## src/rtl/tank_pkg.sv

```systemverilog
// Shared constants and types for the tank keyboard command path: direction
// codes, PS/2 framing bytes, arrow scan codes and the FSM state encodings.
package tank_pkg;

    localparam logic [1:0] DIR_UP    = 2'd0;
    localparam logic [1:0] DIR_DOWN  = 2'd1;
    localparam logic [1:0] DIR_LEFT  = 2'd2;
    localparam logic [1:0] DIR_RIGHT = 2'd3;

    localparam int CMD_VALID = 2;

    localparam logic [7:0] PS2_BREAK = 8'hF0;
    localparam logic [7:0] PS2_EXT   = 8'hE0;

    localparam logic [7:0] PS2_ARROW_UP    = 8'h75;
    localparam logic [7:0] PS2_ARROW_DOWN  = 8'h72;
    localparam logic [7:0] PS2_ARROW_LEFT  = 8'h6B;
    localparam logic [7:0] PS2_ARROW_RIGHT = 8'h74;

    typedef enum logic [1:0] {
        DEC_BASE    = 2'd0,
        DEC_BRK     = 2'd1,
        DEC_EXT     = 2'd2,
        DEC_EXT_BRK = 2'd3
    } dec_state_t;

    typedef enum logic [1:0] {
        CMD_IDLE  = 2'd0,
        CMD_READY = 2'd1,
        CMD_ISSUE = 2'd2,
        CMD_BUSY  = 2'd3
    } cmd_state_t;

    typedef struct packed {
        logic       hit;
        logic [1:0] dir;
    } key_hit_t;

    // Fixed priority among held keys: up > down > left > right.
    function automatic logic [1:0] prio_dir(input logic [3:0] held);
        if (held[0])
            return DIR_UP;
        else if (held[1])
            return DIR_DOWN;
        else if (held[2])
            return DIR_LEFT;
        else
            return DIR_RIGHT;
    endfunction

endpackage

```

## src/rtl/tank_key_commander_ps2_key_tracker.sv

```systemverilog
// PS/2 scan decoder: tracks held movement keys and the most recent make code.
// Define TANK_ARROW_KEYS_EN to also accept E0-prefixed arrow keys.
module ps2_key_tracker #(
    parameter logic [7:0] KEY_UP    = 8'h1D,
    parameter logic [7:0] KEY_DOWN  = 8'h1B,
    parameter logic [7:0] KEY_LEFT  = 8'h1C,
    parameter logic [7:0] KEY_RIGHT = 8'h23
) (
    input  logic       clk,
    input  logic       resetn,
    input  logic       scan_valid,
    input  logic [7:0] scan_code,
    input  logic       clr_pending,
    output logic [3:0] held_keys,
    output logic       pend_valid,
    output logic [1:0] pend_dir
);
    import tank_pkg::*;

`ifdef TANK_ARROW_KEYS_EN
    localparam bit ARROWS_EN = 1'b1;
`else
    localparam bit ARROWS_EN = 1'b0;
`endif

    dec_state_t state;
    key_hit_t   wasd_hit;
    key_hit_t   arrow_hit;
    logic       load_pend;
    logic [1:0] load_dir;

    function automatic key_hit_t lookup_wasd(input logic [7:0] code);
        key_hit_t r;
        r = '{hit: 1'b0, dir: DIR_UP};
        if (code == KEY_UP)
            r = '{hit: 1'b1, dir: DIR_UP};
        else if (code == KEY_DOWN)
            r = '{hit: 1'b1, dir: DIR_DOWN};
        else if (code == KEY_LEFT)
            r = '{hit: 1'b1, dir: DIR_LEFT};
        else if (code == KEY_RIGHT)
            r = '{hit: 1'b1, dir: DIR_RIGHT};
        return r;
    endfunction

    function automatic key_hit_t lookup_arrow(input logic [7:0] code);
        key_hit_t r;
        r = '{hit: 1'b0, dir: DIR_UP};
        if (code == PS2_ARROW_UP)
            r = '{hit: 1'b1, dir: DIR_UP};
        else if (code == PS2_ARROW_DOWN)
            r = '{hit: 1'b1, dir: DIR_DOWN};
        else if (code == PS2_ARROW_LEFT)
            r = '{hit: 1'b1, dir: DIR_LEFT};
        else if (code == PS2_ARROW_RIGHT)
            r = '{hit: 1'b1, dir: DIR_RIGHT};
        return r;
    endfunction

    always_comb begin
        wasd_hit  = lookup_wasd(scan_code);
        arrow_hit = lookup_arrow(scan_code);
        load_pend = 1'b0;
        load_dir  = wasd_hit.dir;
        if (scan_valid) begin
            if (state == DEC_BASE && scan_code != PS2_BREAK && scan_code != PS2_EXT
                && wasd_hit.hit) begin
                load_pend = 1'b1;
                load_dir  = wasd_hit.dir;
            end else if (ARROWS_EN && state == DEC_EXT && scan_code != PS2_BREAK
                         && arrow_hit.hit) begin
                load_pend = 1'b1;
                load_dir  = arrow_hit.dir;
            end
        end
    end

    always_ff @(posedge clk) begin
        if (!resetn) begin
            state     <= DEC_BASE;
            held_keys <= 4'b0000;
        end else if (scan_valid) begin
            case (state)
                DEC_BASE: begin
                    if (scan_code == PS2_BREAK)
                        state <= DEC_BRK;
                    else if (scan_code == PS2_EXT)
                        state <= DEC_EXT;
                    else if (wasd_hit.hit)
                        held_keys[wasd_hit.dir] <= 1'b1;
                end
                DEC_BRK: begin
                    if (wasd_hit.hit)
                        held_keys[wasd_hit.dir] <= 1'b0;
                    state <= DEC_BASE;
                end
                DEC_EXT: begin
                    if (scan_code == PS2_BREAK) begin
                        state <= DEC_EXT_BRK;
                    end else begin
                        if (ARROWS_EN && arrow_hit.hit)
                            held_keys[arrow_hit.dir] <= 1'b1;
                        state <= DEC_BASE;
                    end
                end
                DEC_EXT_BRK: begin
                    if (ARROWS_EN && arrow_hit.hit)
                        held_keys[arrow_hit.dir] <= 1'b0;
                    state <= DEC_BASE;
                end
                default: state <= DEC_BASE;
            endcase
        end
    end

    // A make code arriving in the same cycle as an issue wins over the clear.
    always_ff @(posedge clk) begin
        if (!resetn)
            pend_valid <= 1'b0;
        else if (load_pend)
            pend_valid <= 1'b1;
        else if (clr_pending)
            pend_valid <= 1'b0;
    end

    always_ff @(posedge clk) begin
        if (load_pend)
            pend_dir <= load_dir;
    end

endmodule

```

## src/rtl/tank_key_commander.sv

```systemverilog
// Keyboard-to-tank command initiator: issues direction commands and waits for
// the tank's moving acknowledge. TANK_ARROW_KEYS_EN enables arrow keys.
module tank_key_commander #(
    parameter logic [7:0] KEY_UP      = 8'h1D,
    parameter logic [7:0] KEY_DOWN    = 8'h1B,
    parameter logic [7:0] KEY_LEFT    = 8'h1C,
    parameter logic [7:0] KEY_RIGHT   = 8'h23,
    parameter int         ACK_TIMEOUT = 15
) (
    input  logic       clk,
    input  logic       resetn,
    input  logic       start,
    input  logic       scan_valid,
    input  logic [7:0] scan_code,
    input  logic       moving,
    output logic [2:0] direction,
    output logic [3:0] held_keys,
    output logic       ack_error
);
    import tank_pkg::*;

    localparam int CNT_W = $clog2(ACK_TIMEOUT);
    localparam logic [CNT_W-1:0] CNT_LAST = CNT_W'(ACK_TIMEOUT - 1);

    cmd_state_t       state;
    logic [CNT_W-1:0] cnt;
    logic             pend_valid;
    logic [1:0]       pend_dir;
    logic             issue_now;
    logic [1:0]       issue_dir;

    ps2_key_tracker #(
        .KEY_UP    (KEY_UP),
        .KEY_DOWN  (KEY_DOWN),
        .KEY_LEFT  (KEY_LEFT),
        .KEY_RIGHT (KEY_RIGHT)
    ) u_tracker (
        .clk         (clk),
        .resetn      (resetn),
        .scan_valid  (scan_valid),
        .scan_code   (scan_code),
        .clr_pending (issue_now),
        .held_keys   (held_keys),
        .pend_valid  (pend_valid),
        .pend_dir    (pend_dir)
    );

    // The latest make code takes precedence over the held-key priority.
    always_comb begin
        issue_dir = pend_valid ? pend_dir : prio_dir(held_keys);
        issue_now = (state == CMD_READY) && (pend_valid || (held_keys != 4'b0000));
    end

    always_ff @(posedge clk) begin
        if (!resetn) begin
            state     <= CMD_IDLE;
            direction <= 3'b000;
            ack_error <= 1'b0;
            cnt       <= '0;
        end else begin
            ack_error <= 1'b0;
            case (state)
                CMD_IDLE: begin
                    if (start)
                        state <= CMD_READY;
                end
                CMD_READY: begin
                    if (issue_now) begin
                        direction <= {1'b1, issue_dir};
                        cnt       <= '0;
                        state     <= CMD_ISSUE;
                    end
                end
                CMD_ISSUE: begin
                    if (moving) begin
                        direction <= 3'b000;
                        state     <= CMD_BUSY;
                    end else if (cnt == CNT_LAST) begin
                        direction <= 3'b000;
                        ack_error <= 1'b1;
                        state     <= CMD_READY;
                    end else begin
                        cnt <= cnt + 1'b1;
                    end
                end
                CMD_BUSY: begin
                    if (!moving)
                        state <= CMD_READY;
                end
                default: state <= CMD_IDLE;
            endcase
        end
    end

endmodule

```

## config.mk

```make
export PLATFORM = asap7
export DESIGN_NAME = tank_key_commander
export DESIGN_NICKNAME = d
export VERILOG_FILES = /design/src/rtl/tank_pkg.sv /design/src/rtl/tank_key_commander_ps2_key_tracker.sv /design/src/rtl/tank_key_commander.sv
export SDC_FILE = /design/constraint.sdc
export NUM_CORES = 1
export LEC_CHECK = 0
export BUFFER_PORTS_ARGS = -buffer_cell BUFx2_ASAP7_75t_R
export CAP_MARGIN = 0
export CORE_MARGIN = 1.2
export CORE_UTILIZATION = 28
export CORNER = TC
export CTS_BUF_LIST = BUFx8_ASAP7_75t_R
export CTS_CLUSTER_DIAMETER = 50
export DETAILED_ROUTE_END_ITERATION = 10
export HOLD_SLACK_MARGIN = 6.0
export PLACE_DENSITY = 0.5
export SETUP_SLACK_MARGIN = 5.0
export SLEW_MARGIN = 20
export SYNTH_ARGS = -nofsm -noshare
export SYNTH_HDL_FRONTEND = slang
export SYNTH_SLANG_ARGS = --single-unit
```

## constraint.sdc

```tcl
# times in ps, capacitances in fF
create_clock -name clk -period 690 [get_ports clk]
set_input_delay 34.5 -clock clk [delete_from_list [all_inputs] [get_ports clk]]
set_output_delay 34.5 -clock clk [all_outputs]
set_load 2 [all_outputs]
```

; Word-level counts from Yosys, hierarchy flattened
; Cells that the tools add are included.
[totals]
register_bits = 19
out_inout_bits = 8
[op_classes]
addsub = 1
magnitude_cmp = 2
n_eq_ne = 26
n_mux = 38
n_bitwise = 5
n_reduce_logical = 19
[ops]
columns = operator, count
row1 = two-way mux 4 bit, 7
row2 = "equality test 8 x 5 -> 1 bit, second input constant", 3
row3 = two-way mux 2 bit, 11
row4 = two-way mux 3 bit, 7
row5 = "equality test 8 bit, second input constant", 2
row6 = "!= test 8 bit, second input constant", 2
row7 = one-hot mux 4 bit (2 select lines), 2
row8 = "!= test 2 bit, second input constant", 7
row9 = "equality test 2 bit, second input constant", 4
row10 = "equality test 8 x 6 -> 1 bit, second input constant", 1
row11 = one-hot mux 2 bit (4 select lines), 1
row12 = AND reduction 4 bit, 2
row13 = two-way mux 1 bit, 7
row14 = "!= test 3 bit, second input constant", 2
row15 = one-hot mux 2 bit (3 select lines), 1
row16 = one-hot mux 3 bit (2 select lines), 1
row17 = AND reduction 6 bit, 1
row18 = nonzero test 2 bit, 3
row19 = logical AND 1 bit, 5
row20 = "adder 4 x 1 -> 4 bit, second input constant", 1
row21 = AND 4 bit, 1
row22 = "equality test 2 x 1 -> 1 bit, second input constant", 2
row23 = "equality test 4 bit, second input constant", 1
row24 = zero test 2 bit, 2
row25 = other kinds (13), 15

; Longest topological paths before layout
; Gate-level depths: netlist of run 1.
[logic_depth]
word_depth = 14
mapped_depth = 5

; Cells and area by module
; From an unflattened synthesis of run 1, not the netlist that was laid out.
[unflattened]
hier_cells = 150
area_unflattened_um2 = 18.167
[modules_own_cells]
columns = module, n_inst, cells_per_inst, area_each_um2
row1 = ps2_key_tracker, 1, 82, 9.083
row2 = tank_key_commander, 1, 68, 9.083

; Worst setup path after synthesis of run 1
; OpenSTA, ideal clock, no wires.
[synth_timing]
path_kind = register -> register
start = register state[0]
end = register cnt[2]
setup_ps = 20.4
arrival_ps = 207.0
required_ps = 669.6
slack_ps = 462.6
path_stages_with_launch = 6
path_buffers = 0
period_less_slack_ps = 227.4
cell_sequence = DFFHQNx1 > INVx2 > OR3x1 > OR3x1 > XOR2x2 > AND3x1
[synth_via]
elab_chain_cells = 4
[synth_lines]
columns = item, line
row1 = "start, declared", tank_key_commander.sv:25  ; cmd_state_t state;
row2 = "start signal, assigned", tank_key_commander.sv:56  ; state <= CMD_IDLE;
row3 = "start signal, assigned", tank_key_commander.sv:65  ; state <= CMD_READY;
row4 = "start signal, assigned", tank_key_commander.sv:71  ; state <= CMD_ISSUE;
row5 = equality test 2 x 1 -> 1 bit, "tank_key_commander.sv:51, tank_key_commander.sv:62"
row6 = logical AND 1 bit, tank_key_commander.sv:51  ; issue_now = (state == CMD_READY) && (pend_valid || (held_keys != 4'b0000));
row7 = != test 2 bit (no line), n/a
row8 = AND reduction 4 bit (no line), n/a
row9 = "end signal, assigned", tank_key_commander.sv:83  ; cnt <= cnt + 1'b1;
row10 = "end, declared", tank_key_commander.sv:26  ; logic [CNT_W-1:0] cnt;
; Parallel ways exist; a longest one is shown, timed or not.
; A chain may end at the register's enable or synchronous reset.

; Worst setup path after layout of run 1
; Same ends and word-level chain as after synthesis.

==> run_results.csv, run 1 <==
group,metric,value,unit
detailed_routing,drt-initial-drc-count,8,
clock_network,cts_max_path_buffers,2,
clock_network,postCtsSetupBuffers,0,
clock_network,cts.sinks,19,
global_route,grt.overflow.total,0,
synth,ys_seq_elements,19,
global_route,gr-usage-all-layers,3.65,%
setup_path,cp_common_cell,"OR3x1",
setup_path,path_cells,"INVx2 -> OR3x1 -> OR3x1 -> XOR2x2 -> AND3x1",
synth,syn_inst,123,
floorplanning,num_io_pins,21,
timing,fin_crit_sh,33.7,%
final_layout,final_net_count,160,
final_layout,area_growth,22.6,%
timing,finalSetupTns,0,ps
detailed_routing,firstDrtPassIters,2,
clock_network,h-tree-depth,1,
global_route,grt_max_degree,17,
synth,yosysUniqueCellTypes,26,
synth,synth_fp_nets,136,
setup_path,cp_max_fo,6,
setup_path,path_delay_family,"simple AND/OR/NAND/NOR gates",
setup_path,slowest_stage,"DFFHQNx1",
synth,synth_seq_area_share,36.0,%
timing,fin_skew,1.82,ps
hold_path,worstHoldStart,"moving",
final_layout,final_common_cell,"BUFx2",
final_layout,antenna_cells,0,
floorplanning,die_w,9.82,um
floorplanning,die_y,9.82,um
clock_network,cts_tree,"built",
place,dp_hpwl,225,um
setup_path,r2r-start,"state[0]",
detailed_routing,drt.antenna.violating_nets,0,
synth,synth.avg_cell_area,0.125,um2
clock_network,cts_buffers,3,
clock_network,cts-resized-gates,0,
final_layout,drive_gt1_share,39.0,%
power,powerDensity,3600,nW/um2
timing,final_hold_viol_count,0,
clock_network,cts.clk_slew.worst_paths,15,ps
run,cap_violations,0,
timing,fin_crit,232,ps
detailed_routing,wirelength,271,um
timing,relSlewSlack,81.2,%
synth,synth.area.top_cells,"DFFHQNx1 (36%), AND3x1 (6.2%), OA21x2 (6.0%)",
power,p_leak,17.3,nW
timing,max_freq,4300,MHz
detailed_routing,drc,0,
global_route,grt_pass1_vias,1063,
final_layout,fill_cells,272,
power,power,0.0000680,W
clock_network,hold_buffers,0,
timing,rsz0062_at_grt,"no",
synth,yosysTopAreaCellShare,36.0,%
setup_path,worstPathArrival,266,ps
floorplanning,start_util,29.9,%
setup_path,cp.required,724,ps
power,vdd_ir_drop_max,0.994,mV
setup_path,critPathBufInv,1,
setup_path,critical_path_class,"register to register",
setup_path,startpoint,"state[0]",
global_route,grt_pass1_wl,469,um
final_layout,multi_input_area,8.94,um2
place,io_buffers,20,
setup_path,startpoint_type,"register",
detailed_routing,routedWlPerCell,1.37,um
timing,slew_violations,0,
timing,worst_slew_pin_slew,60.2,ps
place,place_congestion,0.516,
synth,yosysTopAreaCell,"DFFHQNx1",
timing,setup_viol,0,
floorplanning,die_area,96.4,um2
clock_network,cts_root_buffer,"BUFx8",
status,outcome,"finished clean",
final_layout,final_cell_mix,"BUFx2 (20), DFFHQNx1 (19), INVx1 (17)",
setup_path,cpPeakStageDelay,75,ps
clock_network,clock_latency,45,ps
floorplanning,placementRows,26,
floorplanning,coreArea,51.6,um2
detailed_routing,num_vias,1078,
detailed_routing,via_per_inst,5.44,
hold_path,hold_class,"input pin to register",
synth,syn_area,15.4,um2
synth,yosysWarningCount,1,
final_layout,seq_area,5.54,um2
setup_path,end_kind,"register",
-- cell families (layout without fill, tap and decap cells) --
kind of cell               after synthesis  in the layout  synth area share (%)
DFF                                     19             19                  36.0
adders and majority gates                1              1                 0.851
xor gates and xnor gates                 3              3                  3.22
and+or+nand+nor                         50             50                  32.9
buffers and inverters                   20             43                  6.05
AOI/OAI and AO/OA                       30             30                  21.0
-- layer usage --
| layer | wire, um | share of wire (%) | track usage [%] |
|---|---|---|---|
| M7 | 0 | 0 | 0 |
| M6 | 0 | 0 | 0 |
| M5 | 8 | 3.0 | 1.24 |
| M4 | 18 | 6.6 | 1.78 |
| M3 | 131 | 48 | 7.28 |
| M2 | 112 | 41 | 7.40 |
-- worst reg2reg max path, delay by kind of cell (launching register included) --
family / cells / stage delay, ps
XOR/XNOR: 1 / 34
buffers and inverters: 1 / 20
flip-flops: 1 / 75
AND/OR/NAND/NOR: 3 / 94
-- synth_stat cells (all sizes together) --
cell    count
NAND2       2
OA21        9
XNOR2       1
INV        19
NOR2       11
AND2        9
MAJ         1
AND5        6
OR3         4
BUF         1
AOI211      2
AO21        9
XOR2        2
AOI21       5
AND3       11
DFFHQN     19
OR2         3
OAI21       2
OA211       3
OR4         1
AND4        3
-- final timing paths --
kind / endpoint / slack [ps] / depth (start not counted)
min: ack_error / 21 / 3
max: cnt[2] / 458 / 5
min reg2reg: u_tracker.pend_dir[1] / 55 / 1
max reg2reg: cnt[2] / 458 / 5
-- power by group --
group	leakage (nW)	internal, W	switching, W	total [W]
combinational	12.4	0.00000301	0.00000344	0.00000646
sequential	4.18	0.0000343	0.00000116	0.0000355
clock	0.767	0.0000152	0.0000109	0.0000261
-- area by class of cell --
class | instances | area share (%)
clock buffers | 3 | 2.78
clock inverters | 1 | 0.309
inverters | 19 | 4.55
multi-input cells | 84 | 47.3
flip-flops and latches | 19 | 29.3
well taps | 52 | 8.02
repair buffers | 20 | 7.72
-- registers in the layout, indices dropped and copies added (netlist names) --
signal and flops:
u_tracker.state 2, u_tracker.held_keys 4, direction 3, cnt 4
state 2, ack_error 1, u_tracker.pend_valid 1, u_tracker.pend_dir 2
-- per-stage QoR --
step,cells,worst slack (ps),cell area (um2),util [%],hold WS (ps)
floorplan,123,463,15.4,-,36.6
finish,198,458,18.9,36.7,21.3
detailed placement,194,454,18.3,35.5,55.6
CTS,198,459,18.9,36.7,20.5
global route,198,453,18.9,36.7,20.9
global placement,194,457,18.3,35.5,55.7
Power figures use the tool's default switching activity.
==> inputs of run 2 (changes only) <==
--- a/config.mk
+++ b/config.mk
@@ -14,7 +14,7 @@
 export CTS_CLUSTER_DIAMETER = 50
 export DETAILED_ROUTE_END_ITERATION = 10
 export HOLD_SLACK_MARGIN = 6.0
-export PLACE_DENSITY = 0.5
+export PLACE_DENSITY = 0.52
 export SETUP_SLACK_MARGIN = 5.0
 export SLEW_MARGIN = 20
 export SYNTH_ARGS = -nofsm -noshare
==> constraint.sdc (replaced) <==
# times in ps, capacitances in fF
create_clock -name clk -period 210 [get_ports clk]
set_input_delay 10.5 -clock clk [delete_from_list [all_inputs] [get_ports clk]]
set_output_delay 10.5 -clock clk [all_outputs]
set_load 2 [all_outputs]
==> run 2 against run 1 <==
Die area unchanged. Hold slack worse by 14 ps. Flip-flop and latch count unchanged. Sequential share of layout area down 2.1 points. Final area up 7.6%. Global-route usage up 0.071 points. Fmax up 14%. Routed wire length up 1.1%. Register-to-register slack worse by 450 ps. Utilization up 2.8 points. Combinational power rose to 3.8 times the previous value. Total power rose to 3.3 times the previous value. Critical path type unchanged. Largest cell class unchanged.
==> run_results.csv, run 2 (synthesis results as in run 1) <==
group,metric,value,unit
status,outcome,"finished clean",
timing,slew_violations,0,
timing,fin_skew,1.61,ps
timing,rsz0062_at_grt,"yes",
final_layout,final_net_count,176,
detailed_routing,via_per_inst,5.24,
global_route,grt_pass1_vias,1139,
setup_path,cp_max_fo,3,
place,dp_hpwl,233,um
final_layout,antenna_cells,0,
floorplanning,die_area,96.4,um2
floorplanning,placementRows,26,
floorplanning,num_io_pins,21,
detailed_routing,wl_m3,132,um
place,io_buffers,20,
timing,setup_viol,0,
clock_network,h-tree-depth,1,
setup_path,startpoint_type,"register",
setup_path,end_kind,"register",
global_route,gr-usage-all-layers,3.72,%
detailed_routing,drc,0,
setup_path,reg2regPathDepth,4,
detailed_routing,firstDrtPassIters,2,
global_route,grt.overflow.total,0,
place,place_area,19.4,um2
place,place_congestion,0.518,
final_layout,drive_gt1_share,46.3,%
clock_network,cts_max_path_buffers,2,
final_layout,area_growth,32.0,%
setup_path,worstPathArrival,237,ps
timing,fin_crit,204,ps
floorplanning,die_y,9.82,um
detailed_routing,num_vias,1122,
timing,final_hold_viol_count,0,
setup_path,cp.required,243,ps
detailed_routing,routedWlPerCell,1.28,um
clock_network,cts_tree,"built",
timing,relSlewSlack,81.7,%
floorplanning,coreArea,51.6,um2
timing,fin_crit_sh,97.0,%
power,powerDensity,11100,nW/um2
detailed_routing,wl_m4,21,um
detailed_routing,drt-initial-drc-count,6,
clock_network,clock_latency,44,ps
power,vdd_ir_drop_max,2.77,mV
final_layout,fin_area,20.3,um2
floorplanning,die_w,9.82,um
detailed_routing,maxUsedRoutingLayer,"M5",
hold_path,hold_class,"input pin to register",
setup_path,critical_path_class,"register to register",
clock_network,cts_buffers,3,
global_route,grt_max_degree,17,
clock_network,cts_root_buffer,"BUFx8",
power,p_leak,20.3,nW
final_layout,final_cell_mix,"BUFx2 (22), DFFHQNx1 (19), INVx1 (17)",
global_route,grt_pass1_wl,479,um
clock_network,cts.sinks,19,
timing,worst_slew_pin_slew,58.4,ps
final_layout,largest_registers,"cnt (4), u_tracker.held_keys (4), direction (3)",
timing,finalSetupTns,0,ps
detailed_routing,drt.antenna.violating_nets,0,
final_layout,final_common_cell,"BUFx2",
floorplanning,start_util,29.9,%
hold_path,holdPathStages,2,
run,cap_violations,0,
clock_network,cts.clk_slew.worst_paths,15,ps
timing,max_freq,4910,MHz
detailed_routing,wirelength,274,um
detailed_routing,drt-m2-wl,111,um
==> run 2: critical path, cell delays in order (launching register included) <==
cell	delay, ps
DFFHQNx1	61
OR3x1	40
OR3x1	33
XOR2x2	34
AND3x1	24
==> run 2: stage by stage <==
stage / total power [W] / util, % / hold slack, ps / cells / setup slack (ps)
after detailed placement: 0.000143 / 37.7 / 46.5 / 207 / 1.46
after global placement: 0.000143 / 37.7 / 45.3 / 207 / 5.27
after global routing: 0.000231 / 39.5 / 7.77 / 214 / 2.55
final: 0.000225 / 39.5 / 7.12 / 214 / 6.23
after floorplan: 0.000133 / - / 12.6 / 123 / -16.5
after CTS: 0.000226 / 39.1 / 6.23 / 213 / 6.31
==> run 2: worst paths after layout <==
kind	slack (ps)	start	endpoint
max	6	state[1]	cnt[2]
min	7	resetn	cnt[1]
max reg2reg	6	state[1]	cnt[2]
min reg2reg	56	u_tracker.pend_dir[0]	u_tracker.pend_dir[0]
==> run 2: per-layer routing <==
metal / track usage (%) / vias up
M3: 7.21 / 40
M5: 1.54 / 0
M1: - / 501
M6: 0 / 0
M7: 0 / -
M2: 7.87 / 573
M4: 1.45 / 8
==> run 2: area by class of cell <==
cell class	count	area, um2
fill	260	31.2
multi-input combinational	84	9.01
sequential	19	5.54
timing repair buffer	36	2.83
tap	52	1.52
inverter	19	0.860
clock buffer	3	0.525
clock inverter	1	0.0583
==> run 2: report_power, final <==
| group | leakage, nW | internal (W) | total, W | switching, W |
|---|---|---|---|---|
| Clock | 0.767 | 0.0000498 | 0.0000846 | 0.0000348 |
| Combinational | 15.3 | 0.0000119 | 0.0000246 | 0.0000127 |
| Sequential | 4.18 | 0.000113 | 0.000116 | 0.00000283 |
==> run 2: timing repair <==
item / CTS / global route
gates resized for setup: 0 / 2
hold buffers: 2 / 0
endpoints found under the setup margin: 0 / 7
endpoints found under the hold margin: 3 / 0
setup buffers: 0 / 1
==> inputs of run 3 (changes only) <==
--- a/config.mk
+++ b/config.mk
@@ -7,6 +7,8 @@
 export LEC_CHECK = 0
 export BUFFER_PORTS_ARGS = -buffer_cell BUFx2_ASAP7_75t_R
 export CAP_MARGIN = 0
+export CELL_PAD_IN_SITES_DETAIL_PLACEMENT = 0
+export CELL_PAD_IN_SITES_GLOBAL_PLACEMENT = 1
 export CORE_MARGIN = 1.2
 export CORE_UTILIZATION = 28
 export CORNER = TC
@@ -14,7 +16,7 @@
 export CTS_CLUSTER_DIAMETER = 50
 export DETAILED_ROUTE_END_ITERATION = 10
 export HOLD_SLACK_MARGIN = 6.0
-export PLACE_DENSITY = 0.52
+export PLACE_DENSITY = 0.62
 export SETUP_SLACK_MARGIN = 5.0
 export SLEW_MARGIN = 20
 export SYNTH_ARGS = -nofsm -noshare
==> run 3 against run 2 <==
Final area increased by 0.86%. Non-clock buffer count increased by 2. Critical path depth increased by 1. Sequential power about the same. Global-route usage decreased by 0.057 points.
==> run_results.csv, run 3 (synthesis results as in run 1) <==
group,metric,value,unit
floorplanning,placementRows,26,
place,place_congestion,0.541,
floorplanning,start_util,29.9,%
floorplanning,die_area,96.4,um2
detailed_routing,drt-initial-drc-count,3,
setup_path,slowest_stage,"DFFHQNx1",
power,p_leak,20.6,nW
power,vdd_ir_drop_max,3.36,mV
final_layout,antenna_cells,0,
timing,fin_skew,1.77,ps
place,dp_hpwl,232,um
place,dp_slack,-0.125,ps
timing,relSlewSlack,80.9,%
timing,setup_viol,0,
setup_path,end_kind,"register",
power,power.switching,0.0000524,W
detailed_routing,drc,0,
floorplanning,coreArea,51.6,um2
clock_network,cts.clk_slew.worst_paths,15,ps
setup_path,worstPathArrival,235,ps
timing,fin_ws,7.84,ps
place,io_buffers,20,
power,p_int,0.000175,W
timing,fin_crit,202,ps
final_layout,largest_registers,"cnt (4), u_tracker.held_keys (4), direction (3)",
global_route,grt_max_degree,17,
detailed_routing,routedWlPerCell,1.29,um
clock_network,cts_buffers,3,
timing,fin_crit_sh,96.3,%
timing,worst_slew_pin_slew,61.3,ps
power,combinationalPowerShare,11.2,%
global_route,gr-usage-all-layers,3.66,%
clock_network,cts_root_buffer,"BUFx8",
timing,slew_violations,0,
setup_path,path_delay_family,"simple AND/OR/NAND/NOR gates",
detailed_routing,via_per_inst,5.46,
detailed_routing,num_vias,1179,
timing,final_hold_viol_count,0,
floorplanning,die_y,9.82,um
clock_network,clock_latency,45,ps
timing,rsz0062_at_grt,"yes",
clock_network,h-tree-depth,1,
final_layout,final_net_count,178,
hold_path,hold_class,"input pin to register",
final_layout,final_cell_mix,"BUFx2 (22), DFFHQNx1 (19), INVx1 (17)",
detailed_routing,wl_m4,23,um
power,pwr-share-seq,50.8,%
setup_path,cpPeakStageDelay,57,ps
final_layout,drive_gt1_share,47.0,%
timing,max_freq,4950,MHz
detailed_routing,firstDrtPassIters,2,
floorplanning,die_w,9.82,um
final_layout,final_common_cell,"BUFx2",
setup_path,r2r_slack,8,ps
floorplanning,num_io_pins,21,
detailed_routing,wl_m3,135,um
detailed_routing,wirelength,279,um
setup_path,cp_max_fo,3,
setup_path,startpoint_type,"register",
setup_path,cp_common_cell,"OR3x1",
power,clkPwrFrac,38.0,%
power,switching_share,23.0,%
detailed_routing,drt-m2-wl,113,um
run,cap_violations,0,
setup_path,critical_path_class,"register to register",
clock_network,cts.sinks,19,
clock_network,cts_tree,"built",
setup_path,path_cells,"INVx2 -> OR3x1 -> OR3x1 -> XOR2x2 -> AND3x1",
setup_path,critPathBufInv,1,
detailed_routing,drt.antenna.violating_nets,0,
status,outcome,"finished clean",
global_route,grt_pass1_wl,475,um
power,powerDensity,11100,nW/um2
final_layout,area_growth,33.1,%
timing,finalSetupTns,0,ps
setup_path,cp.required,243,ps
global_route,grt.overflow.total,0,
clock_network,cts_max_path_buffers,2,
power,power,0.000227,W
global_route,grt_pass1_vias,1127,
run 3: cell types whose count changed in the layout (fill, tap and decap cells not counted), sizes merged:
| cell | previous run | this run |
|---|---|---|
| BUF | 39 | 41 |
run 3: repair_timing:
| item | 4_1_cts | 5_1_grt |
|---|---|---|
| hold endpoints to repair | 3 | 0 |
| pin swaps | 1 | 1 |
| hold buffers | 2 | 0 |
| setup buffers | 0 | 4 |
| gates resized for setup | 0 | 2 |
| setup endpoints to repair | 1 | 10 |
run 3: power by group through the flow:
stage                      clock, W  combinational, W  sequential, W
after floorplan                   0         0.0000136       0.000120
after global placement            0         0.0000240       0.000119
after detailed placement          0         0.0000241       0.000119
after CTS                 0.0000866         0.0000249       0.000116
after global routing      0.0000894         0.0000268       0.000116
final                     0.0000865         0.0000254       0.000116
run 3: cell type report:
type | count | area (um2)
clock inverter | 1 | 0.0583
multi-input combinational | 84 | 9.01
tap | 52 | 1.52
inverter | 19 | 0.860
sequential | 19 | 5.54
fill | 270 | 31.0
timing repair buffer | 38 | 3.00
clock buffer | 3 | 0.525
run 3: path summary, 6_finish.rpt:
path / to / from / cells past startpoint
hold reg to reg: u_tracker.pend_dir[0] / u_tracker.pend_dir[0] / 1
setup reg to reg: cnt[2] / state[0] / 5
hold / removal: state[0] / resetn / 2
setup / recovery: cnt[2] / state[0] / 5
run 3: per-stage QoR:
| stage | hold WS (ps) | instance area [um2] | std cells | util, % |
|---|---|---|---|---|
| finish | 8.02 | 20.5 | 216 | 39.8 |
| global route | 8.26 | 20.5 | 216 | 39.8 |
| CTS | 6.71 | 20.1 | 212 | 39.0 |
| detailed placement | 45.1 | 19.4 | 206 | 37.6 |
| global placement | 44.0 | 19.4 | 206 | 37.6 |
| floorplan | 12.6 | 15.4 | 123 | - |
run 3: worst reg2reg max path: cells and delay by family (launching register included):
kind | cells | stage delay, ps
buffers and inverters | 1 | 11
xor gates and xnor gates | 1 | 33
and+or+nand+nor | 3 | 89
DFF | 1 | 57
run 3: metal layers:
metal | up-vias | track usage (%) | share of wire (%)
M7 | - | 0 | 0
M6 | 0 | 0 | 0
M5 | 0 | 0.772 | 2.5
M4 | 10 | 2.19 | 8.2
M3 | 42 | 7.59 | 48
M2 | 622 | 7.13 | 41
M1 | 505 | - | -
